**src/rtl/posit_norm_adjust_if.sv**
```systemverilog
// Handshake and data bundle for the posit normalisation stage.
// The master side feeds operands and accepts results; the slave side is the stage.
interface posit_norm_adjust_if #(
  parameter int MANT_W  = 64,
  parameter int SCALE_W = 10,
  parameter int ES      = 3,
  parameter int SA_W    = $clog2(MANT_W) + 1
) ();
  logic                      in_valid;
  logic                      in_ready;
  logic signed [SCALE_W-1:0] scale_in;
  logic [MANT_W-1:0]         mant_in;
  logic                      out_valid;
  logic                      out_ready;
  logic signed [SCALE_W-1:0] scale_out;
  logic [MANT_W-1:0]         mant_out;
  logic [SA_W-1:0]           shift_amt;
  logic                      shift_dir;
  logic [ES-1:0]             adj_exp;
  logic [SCALE_W-ES-2:0]     adj_regime;
  logic                      exp_sign;
  logic                      is_zero;
  logic                      sat;

  modport master (
    output in_valid, scale_in, mant_in, out_ready,
    input  in_ready, out_valid, scale_out, mant_out, shift_amt, shift_dir,
           adj_exp, adj_regime, exp_sign, is_zero, sat
  );

  modport slave (
    input  in_valid, scale_in, mant_in, out_ready,
    output in_ready, out_valid, scale_out, mant_out, shift_amt, shift_dir,
           adj_exp, adj_regime, exp_sign, is_zero, sat
  );
endinterface

```
**src/rtl/posit_norm_adjust.sv**
```systemverilog
// Posit multiply normalisation: shifts the mantissa product until its top
// two bits are 01, tracks the scale with saturation, and splits the final
// scale into sign / regime / exponent fields.
module posit_norm_adjust #(
  parameter int MANT_W     = 64,
  parameter int SCALE_W    = 10,
  parameter int ES         = 3,
  parameter int SHIFT_STEP = 4,
  parameter int SA_W       = $clog2(MANT_W) + 1
) (
  input  logic                clk,
  input  logic                rst_n,
  posit_norm_adjust_if.slave  bus
);

  localparam int SW = SCALE_W + SA_W + 1;
  localparam logic signed [SW-1:0] SMAX = SW'(2 ** (SCALE_W - 1) - 1);
  localparam logic signed [SW-1:0] SMIN = -(SW'(2 ** (SCALE_W - 1)));
  localparam logic [SA_W-1:0] STEP = SA_W'(SHIFT_STEP);

  typedef enum logic [1:0] {IDLE, SHIFT, OUT} state_t;

  state_t                    state_q, state_d;
  logic [MANT_W-1:0]         w_q, w_d;
  logic signed [SCALE_W-1:0] ws_q, ws_d;
  logic [SA_W-1:0]           cnt_q, cnt_d;
  logic                      dir_q, dir_d;
  logic                      wsat_q, wsat_d;
  logic [MANT_W-1:0]         mant_out_q, mant_out_d;
  logic signed [SCALE_W-1:0] scale_out_q, scale_out_d;
  logic [SA_W-1:0]           shift_amt_q, shift_amt_d;
  logic                      shift_dir_q, shift_dir_d;
  logic                      is_zero_q, is_zero_d;
  logic                      sat_q, sat_d;

  logic [SA_W-1:0]           lz, lm1, d;
  logic signed [SA_W:0]      delta;
  logic                      s_sat;
  logic signed [SCALE_W-1:0] s_new;

  // Count of leading zeros from the MSB; a zero word never reaches SHIFT.
  function automatic logic [SA_W-1:0] lzc(input logic [MANT_W-1:0] v);
    logic [SA_W-1:0] n;
    logic            done;
    n    = '0;
    done = 1'b0;
    for (int i = MANT_W - 1; i >= 0; i--) begin
      if (!done) begin
        if (v[i]) done = 1'b1;
        else      n    = n + 1'b1;
      end
    end
    return n;
  endfunction

  // Signed add that clamps to the representable scale range; MSB flags a clamp.
  function automatic logic [SCALE_W:0] sat_add(input logic signed [SCALE_W-1:0] a,
                                               input logic signed [SA_W:0]      b);
    logic signed [SW-1:0] s;
    s = SW'(a) + SW'(b);
    if (s > SMAX)      return {1'b1, SMAX[SCALE_W-1:0]};
    else if (s < SMIN) return {1'b1, SMIN[SCALE_W-1:0]};
    else               return {1'b0, s[SCALE_W-1:0]};
  endfunction

  // Shift distance and scale update for the current working mantissa.
  always_comb begin
    lz    = lzc(w_q);
    lm1   = lz - 1'b1;
    d     = (lm1 > STEP) ? STEP : lm1;
    delta = w_q[MANT_W-1] ? (SA_W+1)'(1) : -$signed({1'b0, d});
    {s_sat, s_new} = sat_add(ws_q, delta);
  end

  // Next-state and datapath updates for IDLE / SHIFT / OUT.
  always_comb begin
    state_d     = state_q;
    w_d         = w_q;
    ws_d        = ws_q;
    cnt_d       = cnt_q;
    dir_d       = dir_q;
    wsat_d      = wsat_q;
    mant_out_d  = mant_out_q;
    scale_out_d = scale_out_q;
    shift_amt_d = shift_amt_q;
    shift_dir_d = shift_dir_q;
    is_zero_d   = is_zero_q;
    sat_d       = sat_q;
    case (state_q)
      IDLE: begin
        if (bus.in_valid) begin
          w_d    = bus.mant_in;
          ws_d   = bus.scale_in;
          cnt_d  = '0;
          dir_d  = 1'b0;
          wsat_d = 1'b0;
          if (bus.mant_in == '0) begin
            mant_out_d  = '0;
            scale_out_d = '0;
            shift_amt_d = '0;
            shift_dir_d = 1'b0;
            sat_d       = 1'b0;
            is_zero_d   = 1'b1;
            state_d     = OUT;
          end else begin
            state_d = SHIFT;
          end
        end
      end
      SHIFT: begin
        if (w_q[MANT_W-1]) begin
          // Overflowed product: one right shift always lands on 01.
          w_d    = w_q >> 1;
          ws_d   = s_new;
          wsat_d = wsat_q | s_sat;
          cnt_d  = SA_W'(1);
          dir_d  = 1'b1;
        end else if (!w_q[MANT_W-2]) begin
          w_d    = w_q << d;
          ws_d   = s_new;
          wsat_d = wsat_q | s_sat;
          cnt_d  = cnt_q + d;
        end else begin
          mant_out_d  = w_q;
          scale_out_d = ws_q;
          shift_amt_d = cnt_q;
          shift_dir_d = dir_q;
          sat_d       = wsat_q;
          is_zero_d   = 1'b0;
          state_d     = OUT;
        end
      end
      OUT: begin
        if (bus.out_ready) state_d = IDLE;
      end
      default: state_d = IDLE;
    endcase
  end

  // State, working and output registers; reset discards any in-flight operand.
  always_ff @(posedge clk or negedge rst_n) begin
    if (!rst_n) begin
      state_q     <= IDLE;
      w_q         <= '0;
      ws_q        <= '0;
      cnt_q       <= '0;
      dir_q       <= 1'b0;
      wsat_q      <= 1'b0;
      mant_out_q  <= '0;
      scale_out_q <= '0;
      shift_amt_q <= '0;
      shift_dir_q <= 1'b0;
      is_zero_q   <= 1'b0;
      sat_q       <= 1'b0;
    end else begin
      state_q     <= state_d;
      w_q         <= w_d;
      ws_q        <= ws_d;
      cnt_q       <= cnt_d;
      dir_q       <= dir_d;
      wsat_q      <= wsat_d;
      mant_out_q  <= mant_out_d;
      scale_out_q <= scale_out_d;
      shift_amt_q <= shift_amt_d;
      shift_dir_q <= shift_dir_d;
      is_zero_q   <= is_zero_d;
      sat_q       <= sat_d;
    end
  end

  assign bus.in_ready   = (state_q == IDLE);
  assign bus.out_valid  = (state_q == OUT);
  assign bus.mant_out   = mant_out_q;
  assign bus.scale_out  = scale_out_q;
  assign bus.shift_amt  = shift_amt_q;
  assign bus.shift_dir  = shift_dir_q;
  assign bus.is_zero    = is_zero_q;
  assign bus.sat        = sat_q;
  assign bus.adj_exp    = scale_out_q[ES-1:0];
  assign bus.adj_regime = scale_out_q[SCALE_W-2:ES];
  assign bus.exp_sign   = scale_out_q[SCALE_W-1];

endmodule
```
**src/flat_wrapper.sv**
```systemverilog
// flat-port wrapper written by rule: the top's interface ports become plain ports
module posit_norm_adjust_flat 
#(
  parameter int MANT_W     = 64,
  parameter int SCALE_W    = 10,
  parameter int ES         = 3,
  parameter int SHIFT_STEP = 4,
  parameter int SA_W       = $clog2(MANT_W) + 1
)
  (clk, rst_n, bus_in_valid, bus_scale_in, bus_mant_in, bus_out_ready, bus_in_ready, bus_out_valid, bus_scale_out, bus_mant_out, bus_shift_amt, bus_shift_dir, bus_adj_exp, bus_adj_regime, bus_exp_sign, bus_is_zero, bus_sat);
  posit_norm_adjust_if #(.MANT_W(MANT_W), .SCALE_W(SCALE_W), .ES(ES), .SA_W(SA_W)) bus_i ();
  input  logic clk;
  input  logic rst_n;
  input wire logic [$bits(bus_i.in_valid)-1:0] bus_in_valid;
  input wire logic [$bits(bus_i.scale_in)-1:0] bus_scale_in;
  input wire logic [$bits(bus_i.mant_in)-1:0] bus_mant_in;
  input wire logic [$bits(bus_i.out_ready)-1:0] bus_out_ready;
  output wire logic [$bits(bus_i.in_ready)-1:0] bus_in_ready;
  output wire logic [$bits(bus_i.out_valid)-1:0] bus_out_valid;
  output wire logic [$bits(bus_i.scale_out)-1:0] bus_scale_out;
  output wire logic [$bits(bus_i.mant_out)-1:0] bus_mant_out;
  output wire logic [$bits(bus_i.shift_amt)-1:0] bus_shift_amt;
  output wire logic [$bits(bus_i.shift_dir)-1:0] bus_shift_dir;
  output wire logic [$bits(bus_i.adj_exp)-1:0] bus_adj_exp;
  output wire logic [$bits(bus_i.adj_regime)-1:0] bus_adj_regime;
  output wire logic [$bits(bus_i.exp_sign)-1:0] bus_exp_sign;
  output wire logic [$bits(bus_i.is_zero)-1:0] bus_is_zero;
  output wire logic [$bits(bus_i.sat)-1:0] bus_sat;
  assign bus_i.in_valid = bus_in_valid;
  assign bus_i.scale_in = bus_scale_in;
  assign bus_i.mant_in = bus_mant_in;
  assign bus_i.out_ready = bus_out_ready;
  assign bus_in_ready = bus_i.in_ready;
  assign bus_out_valid = bus_i.out_valid;
  assign bus_scale_out = bus_i.scale_out;
  assign bus_mant_out = bus_i.mant_out;
  assign bus_shift_amt = bus_i.shift_amt;
  assign bus_shift_dir = bus_i.shift_dir;
  assign bus_adj_exp = bus_i.adj_exp;
  assign bus_adj_regime = bus_i.adj_regime;
  assign bus_exp_sign = bus_i.exp_sign;
  assign bus_is_zero = bus_i.is_zero;
  assign bus_sat = bus_i.sat;
  posit_norm_adjust #(.MANT_W(MANT_W), .SCALE_W(SCALE_W), .ES(ES), .SHIFT_STEP(SHIFT_STEP), .SA_W(SA_W)) u_core (.clk(clk), .rst_n(rst_n), .bus(bus_i));
endmodule
```
**config.mk**
```make
export PLATFORM = asap7
export DESIGN_NAME = posit_norm_adjust_flat
export DESIGN_NICKNAME = d
export VERILOG_FILES = /design/src/rtl/posit_norm_adjust_if.sv /design/src/rtl/posit_norm_adjust.sv /design/src/flat_wrapper.sv
export SDC_FILE = /design/constraint.sdc
export NUM_CORES = 1
export LEC_CHECK = 0
export BUFFER_PORTS_ARGS = -buffer_cell BUFx2_ASAP7_75t_R
export CAP_MARGIN = 10
export CORE_MARGIN = 1.5
export CORE_UTILIZATION = 55
export CORNER = TC
export CTS_BUF_LIST = BUFx4_ASAP7_75t_R BUFx8_ASAP7_75t_R BUFx16f_ASAP7_75t_R
export CTS_CLUSTER_SIZE = 28
export DETAILED_ROUTE_END_ITERATION = 6
export GPL_ROUTABILITY_DRIVEN = 0
export HOLD_SLACK_MARGIN = 15.0
export PLACE_DENSITY = 0.77
export REMOVE_ABC_BUFFERS = 1
export SLEW_MARGIN = 20
export SYNTH_ARGS = -nofsm -noshare
export SYNTH_HDL_FRONTEND = slang
export SYNTH_SLANG_ARGS = --single-unit
```
**constraint.sdc**
```tcl
# times in ps, capacitances in fF
create_clock -name clk -period 1330 [get_ports clk]
set_input_delay 66.5 -clock clk [delete_from_list [all_inputs] [get_ports clk]]
set_output_delay 66.5 -clock clk [all_outputs]
set_load 2 [all_outputs]
```
==> flow_results.org, run 1 <==
** Power
- For this design the ratio of total power to cell area is 6450 mW/mm^2.
- VDD IR-drop max :: 2.80 mV
- For this design the static power due to leakage is 164 nW.

** Clock tree
- Insertion delay to the later sink of the worst-skew pair :: 111 ps
- Clock transition at path regs :: 16 ps
- Buffers inserted during clock tree synthesis total 17.
- TritonCTS built the clock tree.
- Count of cells resized by post-cts repair :: 0
- Bufs on Longest Clock Path :: 2
- The tree is rooted in a BUFx4_ASAP7_75t_R.
- The H-tree generated during clock tree synthesis spans 4 levels.
- The clock net in this run drives a total of 168 sinks.

** Timing
- Hold timing on the final database bottoms out at a slack of 17.3 ps.
- Setup repair after global routing missed its margin :: false
- Worst slew margin :: 25.3%
- Setup total negative slack on the finished layout was measured at 0 ps.
- Final Skew :: 8.51 ps
- Total of endpoints with negative setup slack in the final report :: 0
- Clock period minus worst slack :: 1027 ps
- Post-route clock period utilization :: 77.2%
- Minimum setup slack in the final design :: 303 ps
- Final Hold Viols :: 0
- Fmax achieved :: 0.974 GHz
- Fin. max-slew vios :: 0
- Actual slew at the worst max-slew pin :: 239 ps

** Yosys
- Post-synthesis average cell area :: 0.123 um^2
- Among all flip-flop cells after synthesis, the most frequent one is DFFASRHQNx1_ASAP7_75t_R.
- After synthesis, the share of flip-flops with an asynchronous set or reset is 100%.
- Sequential elements use 32.8% of the synthesized area.
- Synthesis handed over a netlist of 1,572 instances.
- Synth cell types :: 45
- After synthesis the netlist holds a flip-flop and latch count of 168.
- Number of warnings issued by yosys :: 1
- The cell area that synthesis handed to floorplanning was 194 um^2.

** Cells and area
- Synth-to-layout area growth :: 13.1%
- After the last flow step, the layout net total stands at 1,943.
- After the flow finishes, the layout carries non-filler instances totaling 2,009.
- Count of antenna diodes in the layout :: 0
- Fraction of layout instances using a drive strength above 1 :: 33.5%

** Detailed routing
- Dividing the detail-routed via count by the number of cells gives 8.40.
- Routed length on M3 :: 2500 um
- The routed layout has 16,900 vias.
- Iteration-0 DRC count of the detailed router :: 578
- Detailed-routing wirelength on M2 :: 1790 um
- Count of nets left with antenna violations after detail routing :: 0
- The final layout contains routed wiring with a total length of 5120 um.
- Total iterations of the first detailed-routing run :: 4
- Routed WL per cell :: 2.55 um
- In the detailed route, the total length drawn on M4 is 699 um.
- Remaining design rule violation count :: 0

** Floorplan
- The core region is 349 um^2.
- The die is 21.8 um wide.
- Once the floorplan was initialized, standard cells occupied 55.6% of the core.
- Height of the chip :: 21.8 um
- The die covers 475 um^2.
- 174 I/O pins were placed.
- The floorplan has 69 rows.

** Worst setup path
- The worst setup path is launched from a flip-flop.
- Reg2Reg Depth :: 20
- Data arrival time of the critical path :: 1126 ps
- Cell count along the critical path :: 20
- Slowest-stage cell, CP :: DFFASRHQNx1_ASAP7_75t_R
- Maximum net fanout on the critical path :: 59
- WP buf/inv :: 5
- The critical path is of the reg -> reg type.
- On the worst path, the slowest cell contributes a delay of 155 ps.
- Kind of capture point of the worst setup path :: flip-flop
- Crit path max-delay family :: adder cells
- Ordered list of cells on the worst path :: BUFx3 > INVx1 > AO21x1 > BUFx3 > NAND2x1 > FAx1 > FAx1 > INVx1 > FAx1 > FAx1 > INVx1 > AND4x1 > OA21x2 > AO21x1 > FAx1 > NAND2x1 > NAND2x1 > AO21x1 > OA211x2 > AO21x1
- Required time reported for the critical path endpoint :: 1429 ps
- Top cell by count, worst path :: FAx1_ASAP7_75t_R

** Status
- The flow ran to the end, and the final reports show no timing, DRC or antenna violations.

** Global route
- First-pass GRT wire length :: 7950 um
- Maximum number of pins on one net before global-route repair :: 117
- Number of global-route vias before repair :: 15,000
- Residual overflow from global routing :: 0
- Across every metal layer, demand over resource in global routing totals 12.6%.

** Placed design
- The wire-length estimate of the detail-placed layout is 3360 um.
- OpenSTA, run right after detailed placement, puts the worst setup slack at 338 ps.
- Instance count after placement with tap cells included :: 1,886
- Input and output buffers added on the ports amount to 172.

** Min path
- Min-Delay Path Class :: in -> reg
- The worst hold path was traced through 5 stages.

** Job
- Total of max-cap violations :: 0
-- per-layer routing --
metal | track usage (%) | share of wire (%) | vias to the layer above
M1 | - | - | 6023
M2 | 30.4 | 35 | 9131
M3 | 25.3 | 49 | 1582
M4 | 3.17 | 14 | 145
M5 | 2.59 | 2.6 | 0
M7 | 0 | 0 | -
M6 | 0 | 0 | 0
-- through the flow --
| step | power [W] | util [%] | instance area [um^2] |
|---|---|---|---|
| floorplan | 0.00108 | - | 188 |
| global placement | 0.00122 | 59.0 | 206 |
| detailed placement | 0.00123 | 59.0 | 206 |
| CTS | 0.00140 | 62.8 | 219 |
| global route | 0.00146 | 62.9 | 220 |
| finish | 0.00142 | 62.9 | 220 |
-- kinds of logic after synthesis --
| family | Yosys count | synth area share (%) |
|---|---|---|
| compound gates | 577 | 33.6 |
| simple gates | 431 | 20.7 |
| buf+inv | 379 | 11.5 |
| fa+ha+maj | 10 | 0.939 |
| xor+xnor | 5 | 0.413 |
| flops | 168 | 32.8 |
| other cells | 2 | 0.0451 |
-- report_power, final --
| part | switching [W] | leakage (nW) | total [W] | internal, W |
|---|---|---|---|---|
| Sequential | 0.000114 | 28.0 | 0.000353 | 0.000239 |
| Clock | 0.0000673 | 10.2 | 0.000166 | 0.0000988 |
| Combinational | 0.000484 | 126 | 0.000896 | 0.000412 |
| Total | 0.000665 | 164 | 0.00142 | 0.000750 |
-- Yosys cell counts (4+ instances only) --
master                   count  area share, %
AND2x2_ASAP7_75t_R          31            1.4
AND3x1_ASAP7_75t_R          20           0.90
AND4x1_ASAP7_75t_R          15           0.79
AND5x1_ASAP7_75t_R          12           0.72
AO21x1_ASAP7_75t_R         127            5.7
AO22x1_ASAP7_75t_R           4           0.27
AO32x1_ASAP7_75t_R           9           0.54
AOI21x1_ASAP7_75t_R         12           0.72
AOI22x1_ASAP7_75t_R         37            2.8
BUFx2_ASAP7_75t_R          163            6.1
BUFx3_ASAP7_75t_R           10           0.45
DFFASRHQNx1_ASAP7_75t_R    168             33
FAx1_ASAP7_75t_R             7           0.74
INVx1_ASAP7_75t_R          199            4.5
NAND2x1_ASAP7_75t_R         58            2.6
NAND3x1_ASAP7_75t_R          6           0.50
OA211x2_ASAP7_75t_R        208             12
OA21x2_ASAP7_75t_R          46            2.4
OAI21x1_ASAP7_75t_R        116            7.0
OR2x2_ASAP7_75t_R            7           0.32
OR3x1_ASAP7_75t_R          245             11
OR4x1_ASAP7_75t_R           18           0.95
OR5x1_ASAP7_75t_R           11           0.66
XNOR2x2_ASAP7_75t_R          5           0.41
-- area by class of cell --
| class | count | area, um^2 |
|---|---|---|
| tie cells | 169 | 7.39 |
| repair buffers | 279 | 20.8 |
| clock inverters | 10 | 0.846 |
| clock buffers | 22 | 5.96 |
| fillers | 1900 | 130 |
| well taps | 138 | 4.02 |
| multi-input cells | 1023 | 108 |
| flip-flops and latches | 168 | 63.7 |
| inverters | 200 | 8.78 |
-- registers in the layout, summed over array words and instances, names as in the netlist --
name,flops
u_core.state_q,2
u_core.bus.shift_amt,7
u_core.dir_q,1
u_core.bus.mant_out,63
u_core.bus.scale_out,10
u_core.bus.shift_dir,1
u_core.w_q,64
u_core.bus.sat,1
u_core.ws_q,10
u_core.cnt_q,7
u_core.wsat_q,1
u_core.bus.is_zero,1
-- tightest hold or removal path: cells and delay by family --
kind / cells / cell delay [ps]
compound gates: 2 / 31
simple gates: 1 / 11
buf+inv: 2 / 34
-- cells in the final DEF, fill, tap and decap left out, types with 5 or more instances in the layout --
cell	synthesis	final
AOI22x1_ASAP7_75t_R	37	37
NAND2x1_ASAP7_75t_R	58	58
TIEHIx1_ASAP7_75t_R	1	168
OR4x1_ASAP7_75t_R	18	18
NAND3x1_ASAP7_75t_R	6	6
BUFx2_ASAP7_75t_R	163	262
AND2x2_ASAP7_75t_R	31	31
BUFx16f_ASAP7_75t_R	0	16
OA211x2_ASAP7_75t_R	208	208
OR5x1_ASAP7_75t_R	11	11
XNOR2x2_ASAP7_75t_R	5	5
FAx1_ASAP7_75t_R	7	7
OA21x2_ASAP7_75t_R	46	46
AND4x1_ASAP7_75t_R	15	15
AND5x1_ASAP7_75t_R	12	12
OR3x1_ASAP7_75t_R	245	245
AO21x1_ASAP7_75t_R	127	126
OAI21x1_ASAP7_75t_R	116	116
INVx1_ASAP7_75t_R	199	199
AOI21x1_ASAP7_75t_R	12	12
AO32x1_ASAP7_75t_R	9	9
DFFASRHQNx1_ASAP7_75t_R	168	168
OR2x2_ASAP7_75t_R	7	7
AND3x1_ASAP7_75t_R	20	20
BUFx3_ASAP7_75t_R	10	13
-- what timing repair did --
action	in CTS	in global routing
endpoints found under the setup margin	0	0
setup buffers	0	0
hold endpoints to repair	172	3
hold buffers	88	3
-- worst paths after layout --
check                                        start                      end  slack [ps]
hold / removal                     bus_scale_in[5]           u_core.ws_q[5]          17
max in group asynchronous                    rst_n  u_core.bus.mant_out[19]        1138
setup / recovery                    u_core.w_q[63]           u_core.ws_q[7]         303
setup reg to reg                    u_core.w_q[63]           u_core.ws_q[7]         303
hold reg to reg            u_core.bus.mant_out[10]  u_core.bus.mant_out[10]          56
min in group asynchronous                    rst_n  u_core.bus.scale_out[6]          31
No activity file was read; power rests on OpenSTA's default activity.
==> run 2, diff against run 1 <==
Settings changed: ABC_AREA from default to 1.
Clock period 1330 ps to 1030 ps, I/O delays scaled along.
==> flow_results.org, run 2 <==
** Worst setup path
- In this run the critical register-to-register path is launched from u_core.w_q[62].
- For the worst setup path, the data arrival time is 1112 ps.
- The slowest stage of the critical path belongs to the cell DFFASRHQNx1_ASAP7_75t_R.
- Crit path launch type :: flip-flop
- Setup slack, reg-to-reg :: 6 ps
- Critical Setup Path Class :: reg -> reg
- Maximum net fanout on the critical path :: 38
- For the worst setup path, the data required time is 1117 ps.
- Maximum cell stage delay along the critical path :: 74 ps
- Critical register-to-register path endpoint :: u_core.w_q[27]
- Measured in cells, the most critical reg-to-reg path has a length of 36.
- Kind of capture point of the worst setup path :: flip-flop

** Cells and area
- Multi-input logic area :: 130 um^2
- Commonest non-fill, non-tap cell in the layout :: BUFx2_ASAP7_75t_R
- The count of cells in the finished layout, fillers not included, comes to 2,337.
- Flip-flop count of the largest register after layout :: 64
- Filler instances :: 1,931
- Final design area excluding fillers :: 264 um^2
- Count of antenna diodes in the layout :: 0
- Registers take 63.7 um^2.
- Synth-to-layout area growth :: 23.2%
- Biggest register :: u_core.w_q
- In the final layout, the share of cells above drive strength 1 is 30.2%.
- The final layout contains 2,265 nets.
- Commonest cells after routing, fill and taps aside :: BUFx2_ASAP7_75t_R (416), INVx1_ASAP7_75t_R (202), OAI21x1_ASAP7_75t_R (189)

** Floorplan
- The floorplan step defined a die boundary enclosing 517 um^2.
- Count of pins on the block boundary :: 174
- Row generation in the floorplan step produced 72 rows.
- From left edge to right edge, the die measures 22.7 um.
- Height of the chip :: 22.7 um
- The initial utilization of the core area, before any placement, comes to 55.9%.
- Core ar. :: 383 um^2

** Global route
- Entering global routing, the biggest net connects 112 pins.
- Residual overflow from global routing :: 0
- Global routing used 12.3% of the available tracks across all layers.
- The first global-routing pass estimated 8260 um of wire.
- Number of global-route vias before repair :: 16,200

** Clock tree
- Sinks on Clock Net :: 168
- After clock tree synthesis, the clock-pin slew on the worst setup and hold paths is 18 ps.
- Clock root buffer master :: BUFx4_ASAP7_75t_R
- Number of CTS-inserted buffers :: 17
- In this run the deepest clock path goes through 2 buffers.
- CTS tree :: done
- The H-tree generated during clock tree synthesis spans 4 levels.
- Insertion delay to the later sink of the worst-skew pair :: 112 ps

** Yosys
- Synthesis produced a netlist whose cell count is 1,635.
- By area the synthesized netlist is led by DFFASRHQNx1_ASAP7_75t_R (30%), OAI21x1_ASAP7_75t_R (10%), AOI21x1_ASAP7_75t_R (9.6%).
- The mapped netlist covers 214 um^2.
- Share of async-settable or async-resettable flops after synthesis :: 100%
- Most area-hungry cell type in the Yosys netlist :: DFFASRHQNx1_ASAP7_75t_R
- Ranked by instance count, the synthesized netlist is headed by INVx1_ASAP7_75t_R (205), OAI21x1_ASAP7_75t_R (189), AOI21x1_ASAP7_75t_R (177).
- Proportion of synthesized chip area in sequential cells :: 29.8%
- In this run the biggest area consumer among cell types represents 29.8% of the synthesized area.
- The synthesized design contains 168 register bits.
- Post-synthesis average cell area :: 0.131 um^2
- For this run, the number of Yosys warnings is 1.
- Synth cell types :: 44
- INVx1_ASAP7_75t_R is the most common cell in the netlist.
- Flip-flop cell with the highest count after synthesis :: DFFASRHQNx1_ASAP7_75t_R

** Status
- The flow ran to the end, but the final reports show violations.
- Violated checks :: max-slew violations

** Detailed routing
- For this block, the routed nets add up to 5310 um of wire.
- Routed WL per cell :: 2.27 um
- Iteration-0 DRC count of the detailed router :: 364
- Total iterations of the first detailed-routing run :: 4
- Using the TritonRoute via totals, the vias-per-cell ratio works out to 7.50.
- Detailed routing inserted a total of 17,500 vias.
- Remaining design rule violation count :: 0
- Count of nets left with antenna violations after detail routing :: 0

** Timing
- Setup violations remaining at the end of the flow were counted as 0.
- Setup repair after global routing missed its margin :: true
- Actual slew at the worst max-slew pin :: 501 ps
- Fin. max-slew vios :: 70
- On the final layout, the worst clock skew is 8.40 ps.
- Final Hold Viols :: 0
- Timing would allow up to 0.976 GHz.
- The worst path in the final design needs a cycle of 1024 ps, including I/O delays and setup.
- Post-route clock period utilization :: 99.5%
- Worst slew margin :: -56.5%
- Setup_tns :: 0 ps

** Placed design
- In this run the cell area measured after placement is 229 um^2.
- Instance count after placement with tap cells included :: 2,012
- The HPWL after detailed placement is 3610 um.
- Port-buffer cells :: 172

** Min path
- The tightest min-delay check is of the in -> async type.

** Job
- Total of max-cap violations :: 0
==> run 2: how the worst max path moves through the flow <==
stage / cells past startpoint / to / slack (ps) / startpoint
2_1_floorplan: 34 / u_core.w_q[33] / -730 / u_core.w_q[63]
3_3_place_gp: 34 / u_core.w_q[8] / -22 / u_core.w_q[61]
3_5_place_dp: 34 / u_core.w_q[20] / -45 / u_core.w_q[61]
4_1_cts: 35 / u_core.w_q[5] / 1 / u_core.w_q[62]
5_1_grt: 36 / u_core.w_q[27] / -33 / u_core.w_q[62]
6_report: 36 / u_core.w_q[27] / 6 / u_core.w_q[62]
==> run 2: final cells by class <==
cell class | count | share of cell area, %
flip-flops and latches | 168 | 24.1
clock inverters | 15 | 1.33
well taps | 144 | 1.59
repair buffers | 501 | 15.4
tie cells | 169 | 2.80
multi-input cells | 1113 | 49.2
clock buffers | 17 | 1.98
inverters | 209 | 3.55
repair inverters | 1 | 0.0332
==> run 2: timing repair <==
| item | 4_1_cts | 5_1_grt |
|---|---|---|
| hold buffers | 245 | 1 |
| setup buffers | 3 | 39 |
| setup endpoints to repair | 64 | 68 |
| endpoints found under the hold margin | 147 | 1 |
| cloned | 0 | 5 |
| pin swaps | 5 | 26 |
==> run 2: cell families (layout without fill, tap and decap cells) <==
kind of cell | Yosys count | after routing | synth area share [%]
DFF | 168 | 168 | 29.8
and+or+nand+nor | 492 | 492 | 26.3
xor gates and xnor gates | 7 | 7 | 0.524
buffers and inverters | 352 | 743 | 10.3
other | 2 | 169 | 0.0409
AOI/OAI and AO/OA | 607 | 607 | 32.5
adders and majority gates | 7 | 7 | 0.668
==> run 2: critical path: cells and delay by family, from the launching register on <==
| kind | cells | cell delay [ps] |
|---|---|---|
| AND/OR/NAND/NOR | 27 | 682 |
| buffers and inverters | 3 | 82 |
| flip-flops | 1 | 74 |
| AO/OA/AOI/OAI | 6 | 116 |
==> run 2: per-layer routing <==
| metal | track usage [%] | wire, um |
|---|---|---|
| M2 | 28.4 | 1910 |
| M3 | 25.2 | 2630 |
| M4 | 3.16 | 602 |
| M5 | 2.87 | 151 |
| M6 | 0.445 | 19 |
| M7 | 0 | 0 |
==> run 2: stage by stage <==
stage	hold WS (ps)	setup WS [ps]	util, %
after floorplan	30.3	-730	-
after global placement	55.9	-22.1	59.9
after detailed placement	56.4	-44.7	59.9
after CTS	16.6	0.955	67.1
after global routing	17.5	-33.5	68.8
final	14.8	5.58	68.8
Power of run 2 is not shown: default switching activity piles up to over one toggle a cycle in this logic, so the estimate is an artifact.
==> run 3, diff against run 2 <==
--- a/config.mk
+++ b/config.mk
@@ -9,6 +9,8 @@
 export BUFFER_PORTS_ARGS = -buffer_cell BUFx2_ASAP7_75t_R
 export CAP_MARGIN = 10
+export CELL_PAD_IN_SITES_DETAIL_PLACEMENT = 1
+export CELL_PAD_IN_SITES_GLOBAL_PLACEMENT = 2
 export CORE_MARGIN = 1.5
-export CORE_UTILIZATION = 55
+export CORE_UTILIZATION = 40
 export CORNER = TC
 export CTS_BUF_LIST = BUFx4_ASAP7_75t_R BUFx8_ASAP7_75t_R BUFx16f_ASAP7_75t_R
@@ -17,5 +19,5 @@
 export GPL_ROUTABILITY_DRIVEN = 0
 export HOLD_SLACK_MARGIN = 15.0
-export PLACE_DENSITY = 0.77
+export PLACE_DENSITY_LB_ADDON = 0.1
 export REMOVE_ABC_BUFFERS = 1
 export SLEW_MARGIN = 20
==> constraint.sdc (replaced) <==
# times in ps, capacitances in fF
create_clock -name clk -period 1030 [get_ports clk]
set_input_delay 206 -clock clk [delete_from_list [all_inputs] [get_ports clk]]
set_output_delay 206 -clock clk [all_outputs]
set_load 2 [all_outputs]
==> flow_results.org, run 3 (synthesis gave the netlist of run 2 again) <==
** Detailed routing
- In the routed layout, each cell is associated on average with a via count of 7.69.
- Count of nets left with antenna violations after detail routing :: 0
- Total iterations of the first detailed-routing run :: 4
- Routed WL per cell :: 2.77 um
- Wires add up to 5940 um.
- Via total after detailed routing :: 16,500
- The detailed router finished its first iteration with 202 violations.
- For this run, design rule violations remaining after detail routing come to 0.

** Global route
- The first global-routing pass estimated 8820 um of wire.
- The via count of the first global-routing pass came to 15,200.
- Global routing used 10.4% of the available tracks.
- Entering global routing, the biggest net connects 98 pins.
- Residual overflow from global routing :: 0

** Min path
- End point of the worst hold path :: u_core.bus.scale_out[7]
- Along the worst hold path, the cell count comes to 1.
- Hold wc startpoint :: u_core.bus.scale_out[7]
- Min-Delay Path Class :: reg -> reg

** Clock tree
- Insertion delay to the later sink of the worst-skew pair :: 84 ps
- Clock-pin slew was measured on the worst setup and hold paths at 15 ps.
- Counting every sink on the clock net gives 168.
- Hold repair after CTS inserted 0 buffers.
- The H-tree was split into 4 levels.
- CTS tree :: done
- Clock root buffer master :: BUFx8_ASAP7_75t_R
- Number of CTS-inserted buffers :: 17
- Bufs on Longest Clock Path :: 2

** Timing
- Total of endpoints with negative setup slack in the final report :: 0
- At the pin with the least slew margin, the transition time is 236 ps.
- Across all hold checks on the routed design, the worst slack comes to 56.2 ps.
- Adding up every negative setup slack in the final design gives 0 ps.
- Final Skew :: 7.93 ps
- The hold violation total from the final report is 0.
- The smallest clock period supported by the final layout is computed as 1012 ps.
- Setup repair after global routing could not meet its margin everywhere.
- The worst path uses 98.3% of the clock period.
- The final number of max-transition violations is 0.
- Fmax achieved :: 0.988 GHz
- Worst slew margin :: 26.3%

** Floorplan
- Horizontal extent of the die :: 26.1 um
- The die is 26.1 um tall.
- The floorplan step defined a die boundary enclosing 683 um^2.
- Once the floorplan was initialized, standard cells occupied 40.4% of the core.
- The core region is 530 um^2.
- Count of pins on the block boundary :: 174
- Row generation in the floorplan step produced 85 rows.

** Cells and area
- Leaving out fill and tap cells, the most frequent cell in the layout is INVx1_ASAP7_75t_R.
- The final layout contains 2,044 nets.
- The library cells used most frequently in the layout, excluding fill and tap cells, are INVx1_ASAP7_75t_R (201), OAI21x1_ASAP7_75t_R (189), AOI21x1_ASAP7_75t_R (177).
- From synthesis to final layout, the design area changed by 15.9%.
- 0 antenna diodes ended up in the layout.
- Flip-flop count of the largest register after layout :: 64
- Cells fill 46.8% of the core in the end.
- Biggest register :: u_core.w_q
- The post-route netlist has 22.8% of its cells at a drive strength greater than 1.

** Status
- Status :: completed

** Worst setup path
- Across all register-to-register paths, the minimum setup slack is 18 ps.
- STA classifies the critical path endpoint as a flip-flop.
- Counting cells, the worst reg-to-reg path comes to 35.
- Data arrival time of the critical path :: 1072 ps
- Maximum cell stage delay along the critical path :: 69 ps
- Crit path launch type :: flip-flop
- Required time reported for the critical path endpoint :: 1090 ps
- The critical path in this run is classified as reg -> reg.
- In this run the critical register-to-register path is captured at u_core.w_q[60].
- Slowest-stage cell, CP :: DFFASRHQNx1_ASAP7_75t_R
- The worst register-to-register path begins at u_core.w_q[62].
- Maximum net fanout on the critical path :: 38

** Job
- Total of max-cap violations :: 0

** Placed design
- In this run the tool buffered the top-level ports with 172 buffer cells.
- DP Wirelength :: 4290 um
[run 3: stage by stage]
step | setup WS, ps | instances | cell area, um^2
after floorplan | -730 | 1659 | 209
after global placement | -45.0 | 2048 | 231
after detailed placement | -63.1 | 2048 | 231
after CTS | 1.60 | 2082 | 239
after global routing | -22.6 | 2142 | 248
final | 17.6 | 2142 | 248
[run 3: per-layer routing]
| metal | global-route usage, % | up-vias | routed length (um) |
|---|---|---|---|
| M2 | 24.8 | 9572 | 2440 |
| M3 | 20.7 | 782 | 2920 |
| M1 | - | 5984 | - |
| M4 | 2.89 | 136 | 427 |
| M5 | 2.24 | 0 | 146 |
| M7 | 0 | - | 0 |
| M6 | 0 | 0 | 0 |
[run 3: area by class of cell]
class | instances | area [um^2]
clock buffers | 20 | 5.83
clock inverters | 12 | 1.52
fillers | 3507 | 282
inverters | 209 | 9.42
multi-input cells | 1113 | 130
flip-flops and latches | 168 | 63.7
well taps | 170 | 4.96
tie cells | 169 | 7.39
repair buffers | 281 | 25.1
[run 3: how the worst max path moves through the flow]
stage / startpoint / end / slack [ps] / depth (start not counted)
after global placement: u_core.w_q[62] / u_core.w_q[8] / -45 / 34
final: u_core.w_q[62] / u_core.w_q[60] / 18 / 35
after CTS: u_core.w_q[63] / u_core.w_q[12] / 2 / 37
after global routing: u_core.w_q[62] / u_core.w_q[60] / -23 / 35
after floorplan: u_core.w_q[63] / u_core.w_q[33] / -730 / 34
after detailed placement: u_core.w_q[63] / u_core.w_q[8] / -63 / 34
[run 3: timing repair]
item / CTS / global route
resized for setup: 3 / 49
cloned: 0 / 4
setup buffers: 2 / 55
pin swaps: 1 / 28
setup endpoints to repair: 52 / 66
[run 3: critical path, delay by kind of cell, from the launching register on]
| kind | cells | cell delay (ps) |
|---|---|---|
| flops | 1 | 69 |
| simple gates | 26 | 675 |
| compound gates | 5 | 109 |
| buf+inv | 4 | 100 |
Power of run 3 is left out for the same reason.
